**src/rtl/it_pkg.sv**
```systemverilog
// Shared ITSTATE field layout, condition codes, APSR bit positions and
// the condition/advance helpers used by pre-decode and execute.
package it_pkg;

  localparam int IT_W = 8;

  // Condition codes used by name in the decode logic
  localparam logic [3:0] COND_AL = 4'hE;
  localparam logic [3:0] COND_NV = 4'hF;

  // APSR bit positions in the {N,Z,C,V,Q} vector
  localparam int APSR_N = 4;
  localparam int APSR_Z = 3;
  localparam int APSR_C = 2;
  localparam int APSR_V = 1;

  // Evaluate a 4-bit condition code against the APSR flags.
  // Odd codes invert the even base, except 1111 which always passes.
  function automatic logic cond_pass(input logic [3:0] cond, input logic [4:0] apsr);
    logic r;
    case (cond[3:1])
      3'b000:  r = apsr[APSR_Z];
      3'b001:  r = apsr[APSR_C];
      3'b010:  r = apsr[APSR_N];
      3'b011:  r = apsr[APSR_V];
      3'b100:  r = apsr[APSR_C] & ~apsr[APSR_Z];
      3'b101:  r = (apsr[APSR_N] == apsr[APSR_V]);
      3'b110:  r = (apsr[APSR_N] == apsr[APSR_V]) & ~apsr[APSR_Z];
      default: r = 1'b1;
    endcase
    if (cond[0] && (cond != COND_NV)) r = ~r;
    return r;
  endfunction

  // Step ITSTATE to the next slot; the last slot clears the block.
  // Only the low five bits shift so the base condition [7:5] is kept.
  function automatic logic [IT_W-1:0] it_advance(input logic [IT_W-1:0] it);
    if (it[2:0] == 3'b000) return '0;
    return {it[7:5], it[3:0], 1'b0};
  endfunction

endpackage

```
**src/rtl/it_cond_eval.sv**
```systemverilog
// Combinational condition evaluator: cond + APSR -> pass.
module it_cond_eval
  import it_pkg::*;
(
  input  logic [3:0] cond,
  input  logic [4:0] apsr,
  output logic       pass
);

  assign pass = cond_pass(cond, apsr);

endmodule

```
**src/rtl/it_seq_dec.sv**
```systemverilog
// Thumb-2 pre-decode stage: tracks ITSTATE, evaluates IT/branch
// conditions and replaces failing or UNPREDICTABLE ops with NULL_INST.
module it_seq_dec
  import it_pkg::*;
#(
  parameter int               INST_W        = 32,
  parameter logic [INST_W-1:0] NULL_INST    = '0,
  parameter bit               ALLOW_LAST_BR = 1'b1
) (
  input  logic              clk,
  input  logic              rst_n,
  input  logic              flush,
  input  logic              it_restore,
  input  logic [7:0]        it_restore_val,
  input  logic [4:0]        apsr,
  input  logic              apsr_busy,
  input  logic              in_valid,
  output logic              in_ready,
  input  logic [INST_W-1:0] inst_in,
  output logic              out_valid,
  input  logic              out_ready,
  output logic [INST_W-1:0] inst_out,
  output logic              out_null,
  output logic              out_unpred,
  output logic              out_in_it,
  output logic              out_it_last,
  output logic [7:0]        itstate
);

  // Top halfword of the fetched word holds the first Thumb halfword
  logic [7:0] op_hi;
  logic       is_b_t1, is_b_t3, is_bcond, is_it;
  logic [3:0] b_cond;
  logic       b_uncond;
  logic       in_it, it_last;
  logic       it_pass, b_pass;
  logic       stall, accept;
  logic       d_null, d_unpred, d_load;

  assign op_hi    = inst_in[INST_W-1 -: 8];
  // 1101cccc with cccc=111x is UDF/SVC, not a branch
  assign is_b_t1  = (op_hi[7:4] == 4'hD) && (op_hi[3:1] != 3'b111);
  assign is_b_t3  = (op_hi[7:3] == 5'b11110) && (inst_in[INST_W-17 -: 2] == 2'b10)
                    && !inst_in[INST_W-20];
  assign is_bcond = is_b_t1 | is_b_t3;
  assign b_cond   = is_b_t1 ? op_hi[3:0] : inst_in[INST_W-7 -: 4];
  assign b_uncond = (b_cond[3:1] == COND_AL[3:1]);
  // IT with a zero mask is a hint and passes straight through
  assign is_it    = (op_hi == 8'hBF) && (inst_in[INST_W-13 -: 4] != 4'h0);

  assign in_it    = (itstate[3:0] != 4'h0);
  assign it_last  = in_it && (itstate[2:0] == 3'b000);

  it_cond_eval u_it_cond (
    .cond (itstate[7:4]),
    .apsr (apsr),
    .pass (it_pass)
  );

  it_cond_eval u_b_cond (
    .cond (b_cond),
    .apsr (apsr),
    .pass (b_pass)
  );

  // Only ops whose fate depends on flags wait for a pending flag update
  assign stall    = apsr_busy & (in_it | is_bcond);
  assign in_ready = rst_n & (~out_valid | out_ready) & ~stall & ~flush & ~it_restore;
  assign accept   = in_valid & in_ready;

  // Classify the incoming op into load-IT / UNPREDICTABLE / nullify
  always_comb begin
    d_null   = 1'b0;
    d_unpred = 1'b0;
    d_load   = 1'b0;
    if (is_it && !in_it) begin
      d_load = 1'b1;
      d_null = 1'b1;
    end else if (in_it && (is_it ||
             (is_bcond && !(ALLOW_LAST_BR && it_last && b_uncond)))) begin
      d_unpred = 1'b1;
      d_null   = 1'b1;
    end else if (in_it) begin
      d_null = ~it_pass;
    end else if (is_bcond) begin
      d_null = ~b_pass;
    end
  end

  // ITSTATE register: flush clears, restore overrides, accept loads/advances
  always_ff @(posedge clk) begin
    if (!rst_n) begin
      itstate <= '0;
    end else if (flush) begin
      itstate <= '0;
    end else if (it_restore) begin
      itstate <= it_restore_val;
    end else if (accept) begin
      if (d_load)     itstate <= inst_in[INST_W-9 -: 8];
      else if (in_it) itstate <= it_advance(itstate);
    end
  end

  // Output register: load on accept, hold under backpressure, drop on flush
  always_ff @(posedge clk) begin
    if (!rst_n) begin
      out_valid   <= 1'b0;
      inst_out    <= NULL_INST;
      out_null    <= 1'b0;
      out_unpred  <= 1'b0;
      out_in_it   <= 1'b0;
      out_it_last <= 1'b0;
    end else if (flush) begin
      out_valid <= 1'b0;
    end else if (accept) begin
      out_valid   <= 1'b1;
      inst_out    <= d_null ? NULL_INST : inst_in;
      out_null    <= d_null;
      out_unpred  <= d_unpred;
      out_in_it   <= in_it;
      out_it_last <= it_last;
    end else if (out_ready) begin
      out_valid <= 1'b0;
    end
  end

endmodule

```
**config.mk**
```make
export PLATFORM = asap7
export DESIGN_NAME = it_seq_dec
export DESIGN_NICKNAME = d
export VERILOG_FILES = /design/src/rtl/it_pkg.sv /design/src/rtl/it_cond_eval.sv /design/src/rtl/it_seq_dec.sv
export SDC_FILE = /design/constraint.sdc
export NUM_CORES = 1
export LEC_CHECK = 0
export ABC_AREA = 0
export BUFFER_PORTS_ARGS = -buffer_cell BUFx4_ASAP7_75t_R
export CORE_MARGIN = 1
export CORE_UTILIZATION = 50
export CORNER = WC
export CTS_BUF_LIST = BUFx4_ASAP7_75t_R
export CTS_CLUSTER_SIZE = 28
export DETAILED_ROUTE_END_ITERATION = 6
export PLACE_DENSITY = 0.75
export SYNTH_ARGS = -nofsm -noshare
export SYNTH_HDL_FRONTEND = slang
export SYNTH_SLANG_ARGS = --single-unit
```
**constraint.sdc**
```tcl
# times in ps, capacitances in fF
create_clock -name clk -period 718 [get_ports clk]
set_clock_uncertainty 5 [all_clocks]
set_input_delay 143.6 -clock clk [delete_from_list [all_inputs] [get_ports clk]]
set_output_delay 143.6 -clock clk [all_outputs]
set_load 5 [all_outputs]
```
==> results of run 1 <==
==> worst max-delay path by stage <==
stage | slack, ps | depth (start not counted) | start | endpoint
2_1_floorplan | 87 | 11 | inst_in[27] | inst_out[23]
3_3_place_gp | 35 | 10 | inst_in[25] | inst_out[17]
3_5_place_dp | 31 | 10 | inst_in[25] | inst_out[17]
4_1_cts | 62 | 5 | itstate[3] | in_ready
5_1_grt | 41 | 5 | itstate[3] | in_ready
6_report | 59 | 5 | itstate[3] | in_ready
==> layout by cell type, fill, tap and decap left out, types with 2 or more instances in the layout <==
cell type,count
BUFx4,101
INVx1,62
OA211x2,46
DFFHQNx1,45
AO21x1,44
NAND2x1,11
AND2x2,11
AND4x1,10
AND3x1,10
OR3x1,10
OR4x1,6
OR2x2,6
BUFx2,6
AO221x1,5
OA22x2,5
NAND3x1,3
NOR3x1,3
AOI21x1,3
OAI21x1,2
OA21x2,2
AND5x1,2
==> state kept, by name, indices dropped and copies added, names as in the netlist <==
register	flops
out_valid	1
out_unpred	1
itstate	8
out_in_it	1
out_null	1
inst_out	32
out_it_last	1
==> cell type report <==
| class | count | area [um2] | area share, % |
|---|---|---|---|
| Multi-Input combinational cell | 186 | 19.6 | 40.5 |
| Tap cell | 66 | 1.92 | 3.98 |
| Clock inverter | 2 | 0.146 | 0.302 |
| Inverter | 62 | 2.71 | 5.61 |
| Sequential cell | 45 | 13.1 | 27.2 |
| Timing Repair Buffer | 103 | 10.3 | 21.4 |
| Clock buffer | 5 | 0.510 | 1.06 |
==> synthesized netlist by cell type (5+ instances only) <==
master and instances:
INVx1 62, OA22x2 5, BUFx2 24, AO221x1 5, AND2x2 11, AND4x1 10, NAND2x1 11, DFFHQNx1 45
OR3x1 10, OA211x2 46, BUFx6f 5, OR4x1 6, AO21x1 44, OR2x2 6, BUFx3 31, AND3x1 10
==> power by group through the flow <==
stage	Clock (uW)	Sequential, uW	Combinational [uW]
2_1_floorplan	0	64.2	24.0
3_3_place_gp	0	64.4	32.9
3_5_place_dp	0	64.4	33.1
4_1_cts	30.1	61.9	33.2
5_1_grt	31.4	62.0	34.6
6_report	29.7	61.9	33.1
==> cells by family (layout without fill, tap and decap cells) <==
group | after synthesis | after routing
xor gates and xnor gates | 1 | 1
DFF | 45 | 45
and+or+nand+nor | 75 | 75
AOI/OAI and AO/OA | 110 | 110
buffers and inverters | 122 | 172
==> per-layer routing <==
layer / wire length (um) / vias up / part of all wire (%)
M7: 0 / - / 0
M1: - / 1278 / -
M6: 0 / 0 / 0
M5: 36 / 0 / 4.1
M3: 391 / 199 / 45
M2: 360 / 1659 / 41
M4: 84 / 45 / 9.6
==> worst max-delay path, delay by kind of cell, from the launching register on <==
| family | cells | cell delay (ps) |
|---|---|---|
| buf+inv | 2 | 109 |
| simple gates | 2 | 153 |
| compound gates | 1 | 55 |
| flops | 1 | 109 |
==> stage by stage <==
step                      worst slack (ps)  total power (uW)  cell area, um2  std cells
after floorplan                       87.3              88.2            40.6        353
after global placement                35.0              97.3            47.7        462
after detailed placement              31.3              97.5            47.7        462
after CTS                             61.6               125            48.3        469
after global routing                  41.4               128            48.3        469
final                                 59.3               125            48.3        469
==> results.md, run 1 <==
- Via count: 3181
- Slowest stage cell, crit path: DFFHQNx1
- Final WL: 873 um
- Largest net degree at the start of global routing: 39
- Compound-Gate Fraction of Synth Area: 29.7%
- Worst-path fanout max: 16
- Worst IR Drop VDD: 0.867 mV
- Synth Register Bits: 45
- Most used flip-flop cell after synthesis: DFFHQNx1
- CP arrival: 510 ps
- DRT Pass-1 Iters: 4
- Share of the synthesized area in the top cell type: 32.3%
- Psw: 35.7 uW
- WHS Path Cells: 2
- Setup slack, reg-to-reg: 160 ps
- Routed WL per cell: 1.86 um
- Hold Startpoint: rst_n
- RSZ-0062 raised after global routing: false
- TritonCTS buffer count: 5
- DPL Wire Length: 671 um
- Clk slew on worst S/H paths: 39 ps
- Leading area contributor after synthesis: DFFHQNx1
- Reg-to-reg endpoint: inst_out[13]
- Worst hold endpoint: out_null
- Antenna Cells: 0
- Post-CTS Setup Inserts: 0
- Die area: 121 um2
- Combinational Power Share: 26.5%
- Util after Layout: 60.5%
- Post-synthesis adder-cell area fraction: 0%
- Share of layout cells above drive strength 1: 45.7%
- Fin crit share: 91.7%
- Antenna Violating Nets Remaining: 0
- Worst slew margin: 38.9%
- Number of port buffers: 96
- Fin crit period: 659 ps
- Fin. Hold Viols: 0
- Slew Viols, Final: 0
- Synth Cell Area: 40.6 um2
- Die W: 11.0 um
- Yosys cell types: 29
- CTS Root Buffer Type: BUFx4
- Die Height: 11.0 um
- Mapped Avg Cell Area: 0.115 um2
- M2 usage: 20.8%
- Clock Path Buffers: 2
- # setup viols final: 0
- GP Congestion: 0.523
- DRC violations left: 0
- CTS Hold Bufs: 0
- Nets@finish: 455
- WHS: 93.2 ps
- Vias in the first global route: 3034
- FP Rows: 33
- GR Overflow Total: 0
- Busiest grt layer: M2
- Xor/xnor share of the synthesized area: 0.395%
- Sink Count: 45
- Critical path endpoint category: output port
- Synthesis Warnings: 1
- Cell Pwr Density: 2580 nW/um2
- R2r worst-path depth: 9
- Hold Path Class: input port to flip-flop
- Drt initial violations: 91
- IO Pins: 98
- Reg2reg start: itstate[5]
- Slowest Stage Delay on Critical Path: 109 ps
- Top cells by area in the synthesized netlist: DFFHQNx1, OA211x2, AO21x1, BUFx3, INVx1
- Drt via density: 6.78
- M3 GRT Util: 16.2%
- Synth async-reset ratio: 0%
- CP startpoint kind: flip-flop
- Setup TNS: 0 ps
- Sw Share: 28.6%
- Fill cell count: 444
- H-tree depth: 2
- Clock network power share: 23.8%
- Outcome: complete, no violations
- Static Leak: 0.709 uW
- Synthesized net count: 405
- Latest clock arrival within the worst-skew pair: 82 ps
- Fmax: 1520 MHz
- Critical path type: flip-flop to output port
- First-pass GRT wire length: 1400 um
- Largest family of logic cells by synthesized area: compound AO/OA/AOI/OAI gates
- Post-synthesis simple-gate area fraction: 18.1%
- Max_cap viols: 0
- M4 GRT Util: 3.37%
- Initial Util: 50.8%
- CTS tree: built
- Number of cells produced by synthesis: 353
- Gr usage total: 8.84%
- Reg power frac: 49.6%
- CP Cell Sequence: AND4x1 > AO31x2 > BUFx2 > AND4x1 > BUFx4
- Share of the yosys chip area belonging to registers: 32.3%
- Post-cts resize count: 0
- Core area: 79.9 um2
- Area Overhead vs Synth: 19.0%
- Critical path required time: 569 ps
- Worst slew pin tran: 195 ps
- Most used cell, CP: AND4x1
- Int Pwr: 88.3 uW
(Power assumes the default switching activity.)
==> inputs of run 2 (changes only) <==
--- a/config.mk
+++ b/config.mk
@@ -8,12 +8,12 @@
 export ABC_AREA = 0
 export BUFFER_PORTS_ARGS = -buffer_cell BUFx4_ASAP7_75t_R
 export CORE_MARGIN = 1
-export CORE_UTILIZATION = 50
+export CORE_UTILIZATION = 35
 export CORNER = WC
 export CTS_BUF_LIST = BUFx4_ASAP7_75t_R
 export CTS_CLUSTER_SIZE = 28
 export DETAILED_ROUTE_END_ITERATION = 6
-export PLACE_DENSITY = 0.75
+export PLACE_DENSITY = 0.56
 export SYNTH_ARGS = -nofsm -noshare
 export SYNTH_HDL_FRONTEND = slang
 export SYNTH_SLANG_ARGS = --single-unit
==> run 2 against run 1 <==
Compared with the run above:
- utilization decreased by 17 points
- global-route usage decreased by 1.9 points
- worst setup slack improved by 55 ps
- critical path depth decreased by 1
- die area increased by 35%
- first-iteration DRC count decreased by 48%
- non-clock buffer count decreased by 1
- design area increased by 0.81%
==> results.md, run 2 (synthesized netlist as in run 1, its figures left out) <==
- WHS: 91.2 ps (-2.04 ps)
- CTS Root Buffer Type: BUFx4
- # setup viols final: 0 (unchanged)
- Slew Viols, Final: 0 (unchanged)
- Largest net degree at the start of global routing: 39 (unchanged)
- Post-CTS Setup Inserts: 0 (unchanged)
- Number of port buffers: 96 (unchanged)
- CTS Hold Bufs: 0 (unchanged)
- FP Rows: 39 (+18%)
- IO Pins: 98 (unchanged)
- Worst slew margin: 37.2% (-1.7 points)
- Fin crit period: 604 ps (-54.7 ps)
- GR Overflow Total: 0 (unchanged)
- Slowest Stage Delay on Critical Path: 115 ps (+6 ps)
- Most frequent cells in the layout: BUFx4, INVx1, OA211x2
- Routed WL per cell: 1.96 um (+5.3%)
- Static Leak: 0.710 uW (+0.15%)
- Clock Path Buffers: 2 (unchanged)
- Die W: 12.8 um (+16%)
- Hold Startpoint: rst_n
- Worst IR Drop VDD: 0.873 mV (+0.78%)
- Biggest regs: inst_out: 32 flops, itstate: 8 flops
- Critical path endpoint category: output port
- Share of layout cells above drive strength 1: 45.7% (unchanged)
- Critical path required time: 569 ps (about the same)
- CP arrival: 455 ps (-55 ps)
- Placed inst area: 47.9 um2 (+0.58%)
- Nets@finish: 454 (-0.22%)
- Max reg flops: 32 (unchanged)
- Footprint of the multi-input gates: 19.6 um2 (unchanged)
- Fin. Hold Viols: 0 (unchanged)
- RSZ-0062 raised after global routing: false
- Area Overhead vs Synth: 20.0%
- Worst slew pin tran: 201 ps (+5.40 ps)
- WHS Path Cells: 2 (unchanged)
- H-tree depth: 2 (unchanged)
- CP Cell Sequence: AND4x1 > AO31x2 > AND4x1 > BUFx4
- Fin crit share: 84.1% (-7.6 points)
- First-pass GRT wire length: 1470 um (+5.1%)
- GP Congestion: 0.550 (+5.2%)
- Cell Pwr Density: 2620 nW/um2 (+1.6%)
- Core area: 113 um2 (+41%)
- TritonCTS buffer count: 5 (unchanged)
- Util after Layout: 43.3% (-17 points)
- Gr usage total: 6.94% (-1.9 points)
- DPL Wire Length: 721 um (+7.5%)
- Max_cap viols: 0 (unchanged)
- Sink Count: 45 (unchanged)
- CTS tree: built
- Worst-path fanout max: 7 (-9)
- Worst hold endpoint: out_null
- Outcome: complete, no violations
- Initial Util: 36.1% (-15 points)
- Setup TNS: 0 ps (unchanged)
- Setup slack, reg-to-reg: 153 ps (-6 ps)
- Post-cts resize count: 0 (unchanged)
- Vias in the first global route: 2947 (-2.9%)
- DRC violations left: 0 (unchanged)
- Register area: 13.1 um2 (unchanged)
- Via count: 3140 (-1.3%)
- Latest clock arrival within the worst-skew pair: 86 ps (+4 ps)
- CP startpoint kind: flip-flop
- Slowest stage cell, crit path: DFFHQNx1
- Fill cell count: 650 (+46%)
- Fmax: 1660 MHz (+9.1%)
- Antenna Cells: 0 (unchanged)
- Most common cell after layout, fill and taps aside: BUFx4
- Drt via density: 6.53 (-3.8%)
- Hold Path Class: input port to flip-flop
- Die area: 163 um2 (+35%)
- Post-route cell area: 48.7 um2 (+0.81%)
- Die Height: 12.8 um (+16%)
- Most used cell, CP: AND4x1
- Reg2reg start: itstate[5]
- DRT Pass-1 Iters: 3 (-1)
- Critical path type: flip-flop to output port
- Clk slew on worst S/H paths: 45 ps (+6 ps)
- Largest register by flop count: inst_out
- Drt initial violations: 47 (-48%)
- Antenna Violating Nets Remaining: 0 (unchanged)
- Reg-to-reg endpoint: inst_out[11]
- Total Power: 128 uW (+2.4%)
- R2r worst-path depth: 9 (unchanged)
- Final WL: 943 um (+8.0%)
[run 2: changes by cell type in the layout (fill, tap and decap cells not counted)]
cell and delta:
INVx3 +2, BUFx2 -1, INVx6 +1, INVx4 -1
INVx2 -1
[run 2: power breakdown]
group | leakage (uW) | internal, uW | total [uW] | switching (uW)
Clock | 0.0125 | 11.7 | 32.7 | 20.9
Sequential | 0.116 | 60.8 | 61.8 | 0.935
Combinational | 0.581 | 16.6 | 33.1 | 16.0
[run 2: through the flow]
step                cells  setup WS, ps
global placement      473          28.5
detailed placement    473          29.2
CTS                   481           115
finish                481           114
floorplan             353          87.3
global route          481           103
[run 2: critical path, delay by kind of cell, from the launching register on]
| kind | cells | cell delay, ps |
|---|---|---|
| flops | 1 | 115 |
| compound gates | 1 | 56 |
| buf+inv | 1 | 50 |
| simple gates | 2 | 148 |
[run 2: how the worst max path moves through the flow]
stage,startpoint,end,slack [ps],cells past startpoint
5_1_grt,itstate[3],in_ready,103,4
6_report,itstate[3],in_ready,114,4
3_5_place_dp,inst_in[25],inst_out[17],29,10
2_1_floorplan,inst_in[27],inst_out[23],87,11
4_1_cts,itstate[3],in_ready,115,4
3_3_place_gp,inst_in[25],inst_out[17],29,10
[run 2: layout make-up]
class	count	area share, %
repair buffers	102	21.0
inverters	62	5.57
well taps	78	4.67
multi-input cells	186	40.2
clock inverters	3	0.539
flip-flops and latches	45	26.9
clock buffers	5	1.05
[run 2: per-layer routing]
layer | wire length, um | global-route usage, % | up-vias | part of all wire, %
M1 | - | - | 1277 | -
M2 | 419 | 16.9 | 1638 | 44
M3 | 419 | 12.8 | 177 | 44
M4 | 72 | 2.45 | 48 | 7.6
M5 | 31 | 1.88 | 0 | 3.3
M6 | 0 | 0 | 0 | 0
M7 | 0 | 0 | - | 0
==> inputs of run 3 (changes only) <==
==> constraint.sdc (replaced) <==
# times in ps, capacitances in fF
create_clock -name clk -period 570 [get_ports clk]
set_clock_uncertainty 5 [all_clocks]
set_input_delay 114 -clock clk [delete_from_list [all_inputs] [get_ports clk]]
set_output_delay 114 -clock clk [all_outputs]
set_load 5 [all_outputs]
==> run 3 against run 2 <==
Compared with the run above:
- sequential share of layout area shrank 1.8 points
- count of clock-buffer cells in the layout unchanged
- worst hold slack lost 26 ps
- clock power grew 22%
- power up 28%
- sequential power grew 26%
- global-route usage up 0.31 points
- critical endpoint unchanged
==> results.md, run 3 (synthesized netlist as in run 1, its figures left out) <==
- Outcome: complete, no violations
- CP startpoint kind: input port
- Cell Pwr Density: 3140 nW/um2 (+20%)
- Drt via density: 6.42 (-1.7%)
- # setup viols final: 0 (unchanged)
- Clock network power share: 24.4% (-1.2 points)
- Most frequent cells in the layout: BUFx4, INVx1, OA211x2
- Psw: 48.3 uW (+28%)
- CTS Root Buffer Type: BUFx4
- Fin crit share: 98.0%
- Most common cell after layout, fill and taps aside: BUFx4
- Worst-path fanout max: 15 (+8)
- Hold Path Class: input port to flip-flop
- Largest register by flop count: inst_out
- Setup TNS: 0 ps (unchanged)
- Gr usage total: 7.25% (+0.31 points)
- Nets@finish: 495 (+9.0%)
- GP Congestion: 0.559 (+1.7%)
- Sink Count: 45 (unchanged)
- RSZ-0062 raised after global routing: false
- FP Rows: 39 (unchanged)
- Antenna Cells: 0 (unchanged)
- Fin crit period: 559 ps
- First-pass GRT wire length: 1520 um (+3.3%)
- Antenna Violating Nets Remaining: 0 (unchanged)
- Drt initial violations: 69 (+47%)
- Core area: 113 um2 (unchanged)
- Die W: 12.8 um (unchanged)
- Latest clock arrival within the worst-skew pair: 85 ps (about the same)
- Sw Share: 29.5% (-0.19 points)
- Worst slew pin tran: 194 ps (-6.50 ps)
- Clk slew on worst S/H paths: 41 ps (-4 ps)
- Footprint of the multi-input gates: 20.0 um2 (+1.9%)
- Max reg flops: 32 (unchanged)
- H-tree depth: 2 (unchanged)
- Via count: 3351 (+6.7%)
- Combinational Power Share: 28.3% (+2.3 points)
- Die Height: 12.8 um (unchanged)
- Die area: 163 um2 (unchanged)
- Largest net degree at the start of global routing: 36 (-7.7%)
- Fill cell count: 633 (-2.6%)
- R2r worst-path depth: 9 (unchanged)
- Static Leak: 0.771 uW (+8.5%)
- DPL Wire Length: 745 um (+3.3%)
- Area Overhead vs Synth: 28.5%
- Routed WL per cell: 1.90 um (-3.2%)
- Critical path endpoint category: output port
- Reg power frac: 47.4% (-1.0 points)
- GR Overflow Total: 0 (unchanged)
- Total Power: 164 uW (+28%)
- Reg2reg start: itstate[1]
- Placed cell count: 508 (+7.4%)
- Register area: 13.1 um2 (unchanged)
- Final non-filler cell total: 522 (+8.5%)
- Reg-to-reg endpoint: inst_out[14]
- Int Pwr: 115 uW (+29%)
- Initial Util: 36.1% (unchanged)
- Worst slew margin: 39.3% (+2.0 points)
- Setup slack, reg-to-reg: 20 ps (-133 ps)
- Fmax: 1790 MHz
- IO Pins: 98 (unchanged)
- Max_cap viols: 0 (unchanged)
- Share of layout cells above drive strength 1: 51.6% (+5.9 points)
- WHS Path Cells: 2 (unchanged)
- Worst IR Drop VDD: 1.27 mV (+45%)
- Worst hold endpoint: out_null
- CP arrival: 440 ps (-16 ps)
- Vias in the first global route: 3116 (+5.7%)
- Fin. Hold Viols: 0 (unchanged)
- Slew Viols, Final: 0 (unchanged)
- CTS tree: built
- Hold Startpoint: rst_n
- Critical path required time: 451 ps (-118 ps)
- Critical path type: input port to output port
- Clock Path Buffers: 2 (unchanged)
- Util after Layout: 46.3% (+3.1 points)
- DRC violations left: 0 (unchanged)
- Number of port buffers: 96 (unchanged)
- DRT Pass-1 Iters: 3 (unchanged)
- Final WL: 991 um (+5.1%)
- TritonCTS buffer count: 5 (unchanged)
- Biggest regs: inst_out: 32 flops, itstate: 8 flops
run 3: changes by cell type in the layout (fill, tap and decap cells not counted), moves of 2 or more:
cell / previous run / this run
AND4x1: 10 / 8
BUFx6f: 0 / 2
BUFx2: 5 / 41
AND4x2: 1 / 4
run 3: what timing repair did:
action | CTS | global route
endpoints found under the setup margin | 33 | 7
pin swaps | 3 | 1
setup buffers | 2 | 3
gates resized for setup | 5 | 0
cloned | 1 | 0
hold buffers | 0 | 0
run 3: layout make-up:
| cell class | count | area share [%] |
|---|---|---|
| inverter | 62 | 5.20 |
| timing repair buffer | 142 | 25.6 |
| tap | 78 | 4.36 |
| multi-input combinational | 187 | 38.3 |
| clock buffer | 5 | 0.978 |
| clock inverter | 3 | 0.419 |
| sequential | 45 | 25.2 |
run 3: how the worst max path moves through the flow:
stage	cells past startpoint	from	endpoint	slack, ps
floorplan	10	inst_in[14]	inst_out[10]	-10
global route	8	inst_in[28]	in_ready	3
global placement	9	inst_in[31]	inst_out[18]	-70
CTS	5	itstate[0]	in_ready	5
finish	8	inst_in[28]	in_ready	11
detailed placement	9	inst_in[31]	inst_out[18]	-70
run 3: metrics by stage:
step	setup WS, ps	cell area (um2)	hold slack, ps
3_5_place_dp	-69.9	50.8	112
5_1_grt	3.04	52.2	63.4
6_report	11.4	52.2	64.9
4_1_cts	5.45	51.9	63.0
2_1_floorplan	-10.2	41.1	112
3_3_place_gp	-69.8	50.8	111
run 3: power groups by stage:
stage / registers (uW) / clock network [uW] / logic [uW]
after floorplan: 80.8 / 0 / 30.7
after global placement: 81.0 / 0 / 44.9
after detailed placement: 81.0 / 0 / 45.0
after CTS: 77.7 / 40.7 / 45.9
after global routing: 77.7 / 43.1 / 48.4
final: 77.7 / 39.9 / 46.3
run 3: worst max-delay path: stages:
cell and delay [ps]:
BUFx4 31, BUFx3 32, NAND3x1 16, OR5x1 83, AO31x2 46, BUFx6f 40, AND4x1 29, BUFx4 47
run 3: metal layers:
metal	wire [um]	vias up	global-route usage (%)
M1	-	1362	-
M2	445	1752	17.9
M3	431	194	13.0
M4	81	43	2.74
M5	32	0	2.06
M6	0	0	0
M7	0	-	0
